### config.mk
export PLATFORM = ihp-sg13g2
export DESIGN_NAME = uart_brg
export DESIGN_NICKNAME = d
export VERILOG_FILES = /design/src/rtl/uart_brg.sv
export SDC_FILE = /design/constraint.sdc
export NUM_CORES = 1
export LEC_CHECK = 0
export BUFFER_PORTS_ARGS = -buffer_cell sg13g2_buf_2
export CORE_ASPECT_RATIO = 0.75
export CORE_MARGIN = 20
export CORE_UTILIZATION = 49
export CTS_CLUSTER_SIZE = 6
export DETAILED_ROUTE_END_ITERATION = 10
export GPL_ROUTABILITY_DRIVEN = 0
export PLACE_DENSITY = 0.69
export SETUP_SLACK_MARGIN = 0.15
export SLEW_MARGIN = 20
export SYNTH_ARGS = -nofsm -noshare
export SYNTH_HDL_FRONTEND = slang
export SYNTH_SLANG_ARGS = --single-unit
### constraint.sdc
create_clock -name Clk -period 1.6 [get_ports Clk]
set_input_delay 0 -clock Clk [delete_from_list [all_inputs] [get_ports Clk]]
set_output_delay 0 -clock Clk [all_outputs]
set_load 0.02 [all_outputs]
### src/rtl/uart_brg.sv
// Fractional baud-rate generator: divides Clk by Prescale/2^FRAC_W and emits
// one-cycle baud_clk ticks at 8x the UART bit rate.
module uart_brg #(
    parameter int PRE_W  = 16,
    parameter int FRAC_W = 4
) (
    input  logic             Clk,
    input  logic             Rst,
    input  logic             En,
    input  logic [PRE_W-1:0] Prescale,
    output logic             baud_clk
);
    localparam int INT_W = PRE_W - FRAC_W;

    logic [INT_W-1:0]  r_cnt;
    logic [FRAC_W-1:0] r_acc;
    logic              r_run;
    logic              r_baud;

    logic              w_clamp;
    logic [INT_W-1:0]  w_int;
    logic [FRAC_W-1:0] w_frac;
    logic [FRAC_W-1:0] w_acc_base;
    logic [FRAC_W:0]   w_sum;
    logic [INT_W-1:0]  w_len_m1;

    // Divisors below 2 would leave no low cycle between ticks, so force 2.0.
    assign w_clamp    = (Prescale[PRE_W-1:FRAC_W] < INT_W'(2));
    assign w_int      = w_clamp ? INT_W'(2) : Prescale[PRE_W-1:FRAC_W];
    assign w_frac     = w_clamp ? '0 : Prescale[FRAC_W-1:0];

    // A fresh start always begins the fractional sequence from zero.
    assign w_acc_base = r_run ? r_acc : '0;
    assign w_sum      = {1'b0, w_acc_base} + {1'b0, w_frac};
    assign w_len_m1   = w_int + {{(INT_W-1){1'b0}}, w_sum[FRAC_W]} - INT_W'(1);

    // cnt holds cycles remaining in the period; the tick fires when it hits
    // zero and the next period is loaded on that same edge.
    always_ff @(posedge Clk or posedge Rst) begin
        if (Rst) begin
            r_cnt  <= '0;
            r_acc  <= '0;
            r_run  <= 1'b0;
            r_baud <= 1'b0;
        end else if (!En) begin
            r_cnt  <= '0;
            r_acc  <= '0;
            r_run  <= 1'b0;
            r_baud <= 1'b0;
        end else if (!r_run || r_cnt == '0) begin
            r_run  <= 1'b1;
            r_cnt  <= w_len_m1;
            r_acc  <= w_sum[FRAC_W-1:0];
            r_baud <= r_run;
        end else begin
            r_cnt  <= r_cnt - INT_W'(1);
            r_baud <= 1'b0;
        end
    end

    assign baud_clk = r_baud;

endmodule

==> metrics.cfg, run 1 <==
[timing]
drv_fanout=0
tightest_slew_ns=0.256
grt_setup_unrepaired=yes
whs_ns=0.00603
finalCriticalPeriod_ns=1.37
tns_ns=0
drv_slew=0
period_share_pct=85.9
slew_headroom_pct=89.8
setup_viol=0
fin_skew_ns=0.00864
timing_hold_violations_final=0
fmax_mhz=728

[floorplanning]
die-height_um=104
ios=20
core-area_sq_mm=0.00517
tapCellCount=0
die_area_sq_mm=0.0131
rows=16
die_w_um=126
start_util_pct=52.1

[setup_path]
cp_max_fo=5
ff2ff_setup_slack_ns=0.23
cp-end-kind=flop
r2r_end=r_cnt[1]$_DFF_PP0_
cp_top_family=compound AO/OA/AOI/OAI gates
r2r-start=r_acc[0]$_DFFE_PP0P_
critical_path_class=flop to flop
slowest_stage=a221oi_1
crit_buf_inv=1
rr_worst_depth=7
required_ns=1.64
max_stage_delay_ns=0.26
cpMostUsedCell=a221oi_1
start_kind=flop
crit_chain=and3_1 > nand2_1 > a221oi_1 > buf_2 > or3_1 > o21ai_1 > a221oi_1
worstPathArrival_ns=1.41

[grt]
grt_pass1_wl_mm=9.63
grt_max_degree=9
antenna_found_initial=0
first_global_vias=1627
grt_use_total_pct=6.43
gr-total-overflow=0

[logic_synthesis]
avgSynthCellArea_sq_um=13.5
yosysSeqAreaShare_pct=32.7
syn_nets=218
ys_types=29
ys_seq_elements=18
synthesis.area_sq_mm=0.00269
synth_cells=199
ys_warn_count=1

[pwr]
p_leak_uw=0.144
power_density_mw_per_mm2=369
ir_drop_mv=2.13

[route]
num_vias=1670
wl_metal2_mm=3.19
routed_wl_mm=6.01
wl_metal3_mm=2.45
wl_metal4_um=354
ant_nets=0
first_pass_iters=4
drt-initial-drc-count=129
drc=0
wl_per_cell_um=25.7
via_per_inst=7.14

[clock_tree]
clock_latency_ns=0.19
cts_inserted_buffers=5
clkTransAtPathRegs_ns=0.05
clkSinkCount=18
htreeDepth=2
clock_path_buffers=2
post-cts-setup-buffers=0
cts_root_buf=buf_4
cts_tree=built

[worst_hold_path]
hp-class=primary input to flop
min_to=r_acc[3]$_DFFE_PP0P_
hp-start=En
hold_depth=2

[finish]
syn_to_final_growth_pct=12.8
fin_util_pct=58.8
antenna_cells=0
layout-drive-gt1-share_pct=13.7
nNetsFinal=253
stdcell_area_sq_mm=0.00304
fin_cells=234

[place]
io_buffer_count=19
dp_cells=227
dp_hpwl_mm=4.74
placed_cell_area_sq_mm=0.00292

[status]
outcome=finished clean

[run]
max_cap_violations=0

metal layers:
layer / part of all wire (%) / GRT usage, % / vias to the layer above
Metal2: 53 / 17.2 / 775
Metal1: - / - / 813
Metal5: 0.33 / 0 / -
Metal3: 41 / 9.54 / 80
Metal4: 5.9 / 0 / 2
registers in the layout, summed over array words and instances (netlist names):
signal	count
baud_clk	1
r_acc	4
r_cnt	12
r_run	1
synth_stat cells:
master | count | area share (%)
xor2_1 | 6 | 3.2
nand2_1 | 11 | 3.0
a21oi_1 | 9 | 3.0
o21ai_1 | 19 | 6.4
or3_1 | 5 | 2.4
mux2_1 | 1 | 0.67
inv_1 | 7 | 1.4
and2_1 | 9 | 3.0
a221oi_1 | 9 | 4.8
buf_2 | 1 | 0.34
a22oi_1 | 2 | 0.81
nor2b_1 | 4 | 1.3
nand4_1 | 5 | 2.0
a21o_1 | 2 | 0.94
buf_1 | 10 | 2.7
nand2b_1 | 6 | 2.0
or2_1 | 3 | 1.0
nand3_1 | 6 | 2.0
xnor2_1 | 4 | 2.2
and4_1 | 4 | 2.2
or4_1 | 2 | 1.1
and3_1 | 6 | 2.8
buf_4 | 2 | 1.1
nor4_2 | 1 | 0.81
nand3b_1 | 4 | 1.9
nor4_1 | 11 | 4.4
nor2_1 | 16 | 4.3
nor3_1 | 16 | 5.4
dfrbpq_1 | 18 | 33
final cells by class:
| cell class | count | area (sq um) |
|---|---|---|
| clock buffers | 5 | 72.6 |
| clock inverters | 2 | 10.9 |
| fillers | 294 | 2130 |
| inverters | 7 | 38.1 |
| multi-input cells | 161 | 1700 |
| flip-flops and latches | 18 | 882 |
| repair buffers | 41 | 339 |
through the flow:
| step | power (uW) | setup WS (ns) |
|---|---|---|
| after global placement | 873 | 0.253 |
| after detailed placement | 880 | 0.209 |
| after floorplan | 814 | 0.346 |
| after CTS | 1110 | 0.195 |
| after global routing | 1160 | 0.129 |
| final | 1120 | 0.226 |
worst register-to-register path, stage delays in order, from the launching register on:
cell	delay, ns
dfrbpq_1	0.22
and3_1	0.17
nand2_1	0.06
a221oi_1	0.26
buf_2	0.16
or3_1	0.09
o21ai_1	0.08
a221oi_1	0.17
worst max-delay path by stage:
stage | to | cells past startpoint | slack (ns) | startpoint
after floorplan | r_cnt[3]$_DFF_PP0_ | 8 | 0.35 | r_acc[3]$_DFFE_PP0P_
final | r_cnt[1]$_DFF_PP0_ | 7 | 0.23 | r_acc[0]$_DFFE_PP0P_
after CTS | r_acc[3]$_DFFE_PP0P_ | 7 | 0.19 | r_cnt[4]$_DFF_PP0_
after detailed placement | r_acc[3]$_DFFE_PP0P_ | 7 | 0.21 | r_cnt[4]$_DFF_PP0_
after global routing | r_cnt[7]$_DFF_PP0_ | 6 | 0.13 | r_cnt[0]$_DFF_PP0_
after global placement | r_cnt[6]$_DFF_PP0_ | 6 | 0.25 | r_cnt[4]$_DFF_PP0_
report_power, final:
part / total [uW] / internal, uW / switching (uW)
Clock: 238 / 119 / 119
Combinational: 206 / 90.6 / 116
Sequential: 676 / 651 / 25.3
logic make-up after synthesis:
group           after synthesis  share of synthesized area, %
compound gates               41                          16.0
xor+xnor                     10                          5.39
buf+inv                      20                          5.52
flops                        18                          32.7
mux                           1                         0.673
simple gates                109                          39.7
what timing repair did:
action	CTS	global route
resized for setup	0	7
endpoints found under the setup margin	0	14
hold buffers	0	0
hold endpoints to repair	0	0
placed cells by master, fill, tap and decap left out, types with 8 or more instances in the layout:
master and count:
nand2_1 11, inv_1 9, and2_1 9, buf_2 23, dfrbpq_1 18, buf_1 18, a221oi_1 9, a21oi_1 9
nor3_1 16, nor4_1 8, nor2_1 16, o21ai_1 19
Note: power is estimated with default switching activity, not from simulation.
==> run 2, diff against run 1 <==
--- a/config.mk
+++ b/config.mk
@@ -5,14 +5,14 @@
 export SDC_FILE = /design/constraint.sdc
 export NUM_CORES = 1
 export LEC_CHECK = 0
-export BUFFER_PORTS_ARGS = -buffer_cell sg13g2_buf_2
-export CORE_ASPECT_RATIO = 0.75
+export ABC_AREA = 1
+export BUFFER_PORTS_ARGS = -buffer_cell sg13g2_buf_4
 export CORE_MARGIN = 20
 export CORE_UTILIZATION = 49
 export CTS_CLUSTER_SIZE = 6
 export DETAILED_ROUTE_END_ITERATION = 10
 export GPL_ROUTABILITY_DRIVEN = 0
-export PLACE_DENSITY = 0.69
+export PLACE_DENSITY = 0.7
 export SETUP_SLACK_MARGIN = 0.15
 export SLEW_MARGIN = 20
 export SYNTH_ARGS = -nofsm -noshare
==> run 2 against run 1 <==
The run now ends with negative setup slack unresolved. Die area is 8.3% lower. Critical endpoint is now r_cnt[8]$_DFF_PP0_. Register-to-register slack worse by 0.38 ns. Hold slack better by 0.042 ns. Critical path depth is 12 higher. Largest cell class unchanged. Sequential cell count stayed put. Via count is 9.6% lower. Maximum frequency is 22% lower. Sequential share of layout area is 1.7 points lower. Non-clock buffer count is 36 higher. Count of clock-buffer cells in the layout stayed put. Critical path type unchanged. Design area is 6.6% higher.
==> metrics.cfg, run 2 <==
[status]
outcome=complete, but fails checks
violations=negative setup slack

[finish]
syn_to_final_growth_pct=36.5
largest_reg_flops=12  ; unchanged
nNetsFinal=287  ; +13%
stdcell_area_sq_mm=0.00324  ; +6.6%
reg_top3=r_cnt x12, r_acc x4
layout-drive-gt1-share_pct=28.4  ; +15 points
layout_common_cells=buf_1, nand2_1, inv_1, buf_4, o21ai_1
antenna_cells=0  ; unchanged
largest-register=r_cnt
fin_cells=268  ; +15%
final_common_cell=buf_1

[pwr]
power_density_mw_per_mm2=350  ; -5.2%
p_leak_uw=0.0992  ; -31%
fin_total_pwr_uw=1130  ; +1.1%
ir_drop_mv=4.85  ; +130%

[floorplanning]
rows=17  ; +1
start_util_pct=53.4  ; +1.3 points
die_area_sq_mm=0.0120  ; -8.3%
die-height_um=110  ; +5.2%
core-area_sq_mm=0.00444  ; -14%
ios=20  ; unchanged
tapCellCount=0  ; unchanged
die_w_um=110  ; -13%

[setup_path]
worstPathArrival_ns=1.82  ; +0.41 ns
cp_max_fo=3  ; -2
cp-end-kind=flop
required_ns=1.67  ; +0.03 ns
critical_path_class=flop to flop
start_kind=flop

[logic_synthesis]
synthTopCellsByCount=nand2_1, inv_1, dfrbpq_1, o21ai_1, nor2_1
synthesis.area_sq_mm=0.00237  ; -12%
synth.most_common_cell=nand2_1
ys_warn_count=1  ; unchanged
synthSimpleGateAreaFrac_pct=34.7  ; -5.0 points
synth_xor_area_share_pct=3.06  ; -2.3 points
synth_comb_area_leader=simple AND/OR/NAND/NOR gates
synth_top_cell_by_area=dfrbpq_1
syn_nets=208  ; -4.6%
muxShareOfSynthArea_pct=0  ; -0.67 points
synth_cells=189  ; -5.0%
synthDominantCellAreaShare_pct=37.2  ; +4.4 points
synth-compound-area-share_pct=15.3  ; -0.74 points
avgSynthCellArea_sq_um=12.6  ; -7.3%
yosysSeqAreaShare_pct=37.2  ; +4.4 points
ys_seq_elements=18  ; unchanged
ys_types=28  ; -3.4%
synth_area_leaders=dfrbpq_1, nand2_1, o21ai_1
yosys_most_used_dff=dfrbpq_1

[route]
via_per_inst=5.63  ; -21%
num_vias=1509  ; -9.6%
drc=0  ; unchanged
first_pass_iters=4  ; unchanged
routed_wl_mm=5.51  ; -8.3%
drt-initial-drc-count=90  ; -30%
wl_per_cell_um=20.6  ; -20%
ant_nets=0  ; unchanged

[grt]
antenna_found_initial=0  ; unchanged
grt_pass1_wl_mm=8.47  ; -12%
first_global_vias=1526  ; -6.2%
grt_max_degree=9  ; unchanged
grt_use_total_pct=6.22  ; -0.22 points
gr-total-overflow=0  ; unchanged

[timing]
grt_setup_unrepaired=yes
drv_fanout=0  ; unchanged
setup_viol=16  ; +16
period_share_pct=110  ; +24 points
tightest_slew_ns=0.223  ; -0.0330 ns
timing_hold_violations_final=0  ; unchanged
fin_skew_ns=0.00883  ; +0.000191 ns
slew_headroom_pct=91.1  ; +1.3 points
setup_ws_ns=-0.158  ; -0.384 ns
fmax_mhz=569  ; -22%
drv_slew=0  ; unchanged
finalCriticalPeriod_ns=1.76  ; +0.384 ns

[worst_hold_path]
hp-class=primary input to flop

[place]
dp_cells=212  ; -6.6%
dp_hpwl_mm=3.45  ; -27%
io_buffer_count=19  ; unchanged
placed_cell_area_sq_mm=0.00267  ; -8.6%

[clock_tree]
cts_tree=built
clock_latency_ns=0.19  ; about the same
cts_inserted_buffers=5  ; unchanged
htreeDepth=2  ; unchanged
clock_path_buffers=2  ; unchanged
clkSinkCount=18  ; unchanged
cts_root_buf=buf_2
clkTransAtPathRegs_ns=0.05  ; about the same

[run]
max_cap_violations=0  ; unchanged

run 2: changes by cell type in the layout (fill, tap and decap cells not counted), sizes merged, moves of 5 or more:
cell	previous run	this run
a221oi	9	0
and2	9	1
and3	6	0
buf	46	77
dlygate4sd3	0	5
inv	9	32
nand2	11	35
nand3	6	11
nor2	16	24
nor2b	4	9
nor3	16	6
nor4	12	0
or3	5	0
run 2: final timing paths:
check / start / endpoint / slack, ns / cells after the start
worst max-delay path: r_cnt[1]$_DFF_PP0_ / r_cnt[8]$_DFF_PP0_ / -0.16 / 19
worst min-delay path: Prescale[7] / r_cnt[3]$_DFF_PP0_ / 0.05 / 3
worst max register to register: r_cnt[1]$_DFF_PP0_ / r_cnt[8]$_DFF_PP0_ / -0.16 / 19
worst min register to register: r_acc[1]$_DFFE_PP0P_ / r_acc[1]$_DFFE_PP0P_ / 0.30 / 2
max in group asynchronous: Rst / r_cnt[4]$_DFF_PP0_ / 1.23 / 3
min in group asynchronous: Rst / r_run$_DFFE_PP0P_ / 0.07 / 2
run 2: kinds of logic (layout without fill, tap and decap cells):
logic type	count (synthesis)	count (layout)
buffers and inverters	35	114
flip-flops	18	18
AND/OR/NAND/NOR	93	93
AO/OA/AOI/OAI	38	38
XOR/XNOR	5	5
run 2: worst max-delay path, stage by stage, from the launching register on:
cell	delay (ns)
dfrbpq_2	0.21
nor2_2	0.08
nand2b_2	0.07
nor2_2	0.08
inv_2	0.05
nor3_2	0.11
nand2_2	0.10
nor3_2	0.11
inv_2	0.05
buf_1	0.08
buf_1	0.07
buf_1	0.06
buf_1	0.07
buf_2	0.07
buf_2	0.07
buf_1	0.07
buf_2	0.09
nand2_2	0.04
o21ai_1	0.09
a21oi_1	0.08
run 2: area by class of cell:
cell class	count	area, sq um
fill	201	1200
clock buffer	5	45.4
multi-input combinational	136	1310
timing repair buffer	77	809
inverter	30	178
sequential	18	885
clock inverter	2	10.9
run 2: where the power goes:
part / internal, uW / total [uW] / switching [uW]
combinational: 147 / 290 / 143
clock: 65.7 / 163 / 97.4
sequential: 660 / 680 / 20.6
run 2: repair_timing:
item | CTS | global route
hold buffers | 4 | 1
gates resized for setup | 7 | 20
endpoints found under the setup margin | 16 | 17
pin swaps | 11 | 14
setup buffers | 39 | 5
hold endpoints to repair | 5 | 1
run 2: metrics by stage:
step                      TNS (ns)  setup slack [ns]  hold WS (ns)  util (%)
after floorplan                  0             0.125         0.105         -
after global placement           0            0.0279         0.129      60.0
after detailed placement   -0.0234           -0.0185         0.128      60.0
after CTS                        0            0.0716       -0.0865      70.3
after global routing         -3.28            -0.258        0.0191      73.0
final                        -1.32            -0.158        0.0485      73.0
run 2: layer usage:
layer	vias to the layer above	wire length, um	track usage (%)
Metal2	668	2790	15.0
Metal3	69	2380	10.0
Metal5	-	0	0
Metal4	0	342	0.513
Metal1	772	-	-
==> run 3, diff against run 2 <==
--- a/config.mk
+++ b/config.mk
@@ -5,14 +5,14 @@
 export SDC_FILE = /design/constraint.sdc
 export NUM_CORES = 1
 export LEC_CHECK = 0
-export ABC_AREA = 1
 export BUFFER_PORTS_ARGS = -buffer_cell sg13g2_buf_4
+export CORE_ASPECT_RATIO = 0.75
 export CORE_MARGIN = 20
 export CORE_UTILIZATION = 49
 export CTS_CLUSTER_SIZE = 6
 export DETAILED_ROUTE_END_ITERATION = 10
 export GPL_ROUTABILITY_DRIVEN = 0
-export PLACE_DENSITY = 0.7
+export PLACE_DENSITY = 0.69
 export SETUP_SLACK_MARGIN = 0.15
 export SLEW_MARGIN = 20
 export SYNTH_ARGS = -nofsm -noshare
==> run 3 against run 2 <==
The flow now finishes without violations. Critical path depth is 11 lower. Count of clock-buffer cells in the layout unchanged. Sequential share of layout area down 0.17 points. Critical path type unchanged. Highest routed layer unchanged.
==> metrics.cfg, run 3 (synthesized netlist as in run 1, its figures left out) <==
[status]
outcome=finished clean

[pwr]
fin_total_pwr_uw=1140  ; +0.83%
p_leak_uw=0.135  ; +37%
power_density_mw_per_mm2=352  ; +0.60%
ir_drop_mv=3.01  ; -38%

[setup_path]
crit_buf_inv=2  ; -8
max_stage_delay_ns=0.25  ; +0.04 ns
cp_top_family=simple AND/OR/NAND/NOR gates
r2r-start=r_acc[0]$_DFFE_PP0P_
cp-end-kind=flop
rr_worst_depth=8  ; -11
slowest_stage=or4_1
ff2ff_setup_slack_ns=0.23  ; +0.38 ns
r2r_end=r_cnt[3]$_DFF_PP0_
cp_max_fo=6  ; +3
crit_chain=a21o_1 > nand2_1 > a221oi_1 > buf_2 > or4_1 > buf_1 > o21ai_1 > and4_1
worstPathArrival_ns=1.44  ; -0.38 ns
critical_path_class=flop to flop
start_kind=flop
required_ns=1.67  ; about the same
crit_start=r_acc[0]$_DFFE_PP0P_

[run]
max_cap_violations=0  ; unchanged

[clock_tree]
clkSinkCount=18  ; unchanged
cts_tree=built
clock_path_buffers=2  ; unchanged
htreeDepth=2  ; unchanged
clkTransAtPathRegs_ns=0.05  ; about the same
cts_root_buf=buf_4
clock_latency_ns=0.19  ; about the same
cts_inserted_buffers=5  ; unchanged

[worst_hold_path]
hold_depth=3  ; unchanged
min_to=r_cnt[2]$_DFF_PP0_
hp-class=primary input to flop
hp-start=Prescale[6]

[timing]
tns_ns=0  ; +1.32 ns
grt_setup_unrepaired=yes
slew_headroom_pct=89.6  ; -1.5 points
whs_ns=0.00964  ; -0.0389 ns
finalCriticalPeriod_ns=1.37  ; -0.384 ns
fmax_mhz=728  ; +28%
fin_skew_ns=0.00661  ; -0.00223 ns
setup_viol=0  ; -16
drv_fanout=0  ; unchanged
drv_slew=0  ; unchanged
period_share_pct=85.9  ; -24 points
tightest_slew_ns=0.262  ; +0.0387 ns
timing_hold_violations_final=0  ; unchanged

[finish]
layout_common_cells=buf_4, buf_1, o21ai_1, dfrbpq_1, nor2_1
final_common_cell=buf_4
largest-register=r_cnt
nNetsFinal=261  ; -9.1%
reg_top3=r_cnt x12, r_acc x4
largest_reg_flops=12  ; unchanged
fillers=284  ; +41%
stdcell_area_sq_mm=0.00325  ; +0.22%
antenna_cells=0  ; unchanged
layout-drive-gt1-share_pct=15.7  ; -13 points
syn_to_final_growth_pct=20.5
multi_input_area_sq_mm=0.00172  ; +31%
seq_area_sq_um=882  ; -0.41%

[floorplanning]
ios=20  ; unchanged
die_w_um=126  ; +15%
die-height_um=104  ; -4.9%
start_util_pct=52.1  ; -1.3 points
core-area_sq_mm=0.00517  ; +16%
rows=16  ; -1
die_area_sq_mm=0.0131  ; +9.0%
tapCellCount=0  ; unchanged

[grt]
grt_use_total_pct=6.58  ; +0.37 points
antenna_found_initial=0  ; unchanged
gr-total-overflow=0  ; unchanged
first_global_vias=1616  ; +5.9%
grt_max_degree=9  ; unchanged
grt_pass1_wl_mm=9.84  ; +16%

[route]
drt-initial-drc-count=159  ; +77%
first_pass_iters=4  ; unchanged
num_vias=1656  ; +9.7%
wl_per_cell_um=25.3  ; +23%
via_per_inst=6.84  ; +22%
drc=0  ; unchanged
routed_wl_mm=6.13  ; +11%
ant_nets=0  ; unchanged

[place]
io_buffer_count=19  ; unchanged
dp_hpwl_mm=4.77  ; +38%
placed_cell_area_sq_mm=0.00302  ; +13%

[run 3: cell count changes in the layout (fill, tap and decap cells not counted), moves of 9 or more]
cell / change
buf_1: -19
nor3_1: +11
nor2_2: -11
a221oi_1: +9
inv_1: -17
nand2_1: -16
[run 3: timing repair]
item / in CTS / in global routing
setup endpoints to repair: 2 / 13
pin swaps: 1 / 3
hold endpoints to repair: 4 / 0
gates resized for setup: 1 / 11
hold buffers: 2 / 0
setup buffers: 1 / 5
[run 3: how the worst max path moves through the flow]
stage	to	slack, ns	cells past startpoint
finish	r_cnt[3]$_DFF_PP0_	0.23	8
floorplan	r_cnt[3]$_DFF_PP0_	0.35	8
detailed placement	r_acc[0]$_DFFE_PP0P_	0.15	7
CTS	r_acc[0]$_DFFE_PP0P_	0.16	7
global placement	r_acc[1]$_DFFE_PP0P_	0.16	7
global route	r_acc[0]$_DFFE_PP0P_	0.13	7
[run 3: power by group]
group	internal, uW	switching, uW	total (uW)
sequential	651	27.3	678
combinational	108	119	227
clock	119	118	237
total	878	265	1140
[run 3: metrics by stage]
step                cells  worst slack, ns  utilization (%)
detailed placement    227            0.146             58.4
global placement      227            0.160             58.4
floorplan             199            0.346                -
global route          242            0.133             62.9
CTS                   237            0.160             60.9
finish                242            0.226             62.9
[run 3: layer usage]
metal | vias up | track usage (%) | routed length (um) | share of wire, %
Metal2 | 773 | 18.1 | 3360 | 55
Metal4 | 0 | 0.0365 | 280 | 4.6
Metal5 | - | 0 | 0 | 0
Metal1 | 832 | - | - | -
Metal3 | 51 | 9.38 | 2500 | 41
[run 3: area by class of cell]
cell class / count / share of cell area [%]
repair buffers: 49 / 16.1
flip-flops and latches: 18 / 27.2
clock inverters: 2 / 0.335
clock buffers: 5 / 2.23
multi-input cells: 161 / 53.0
inverters: 7 / 1.17
[run 3: worst min-delay path, delay by kind of cell]
family | cells | cell delay [ns]
buf+inv | 1 | 0.07
compound gates | 1 | 0.05
simple gates | 1 | 0.04
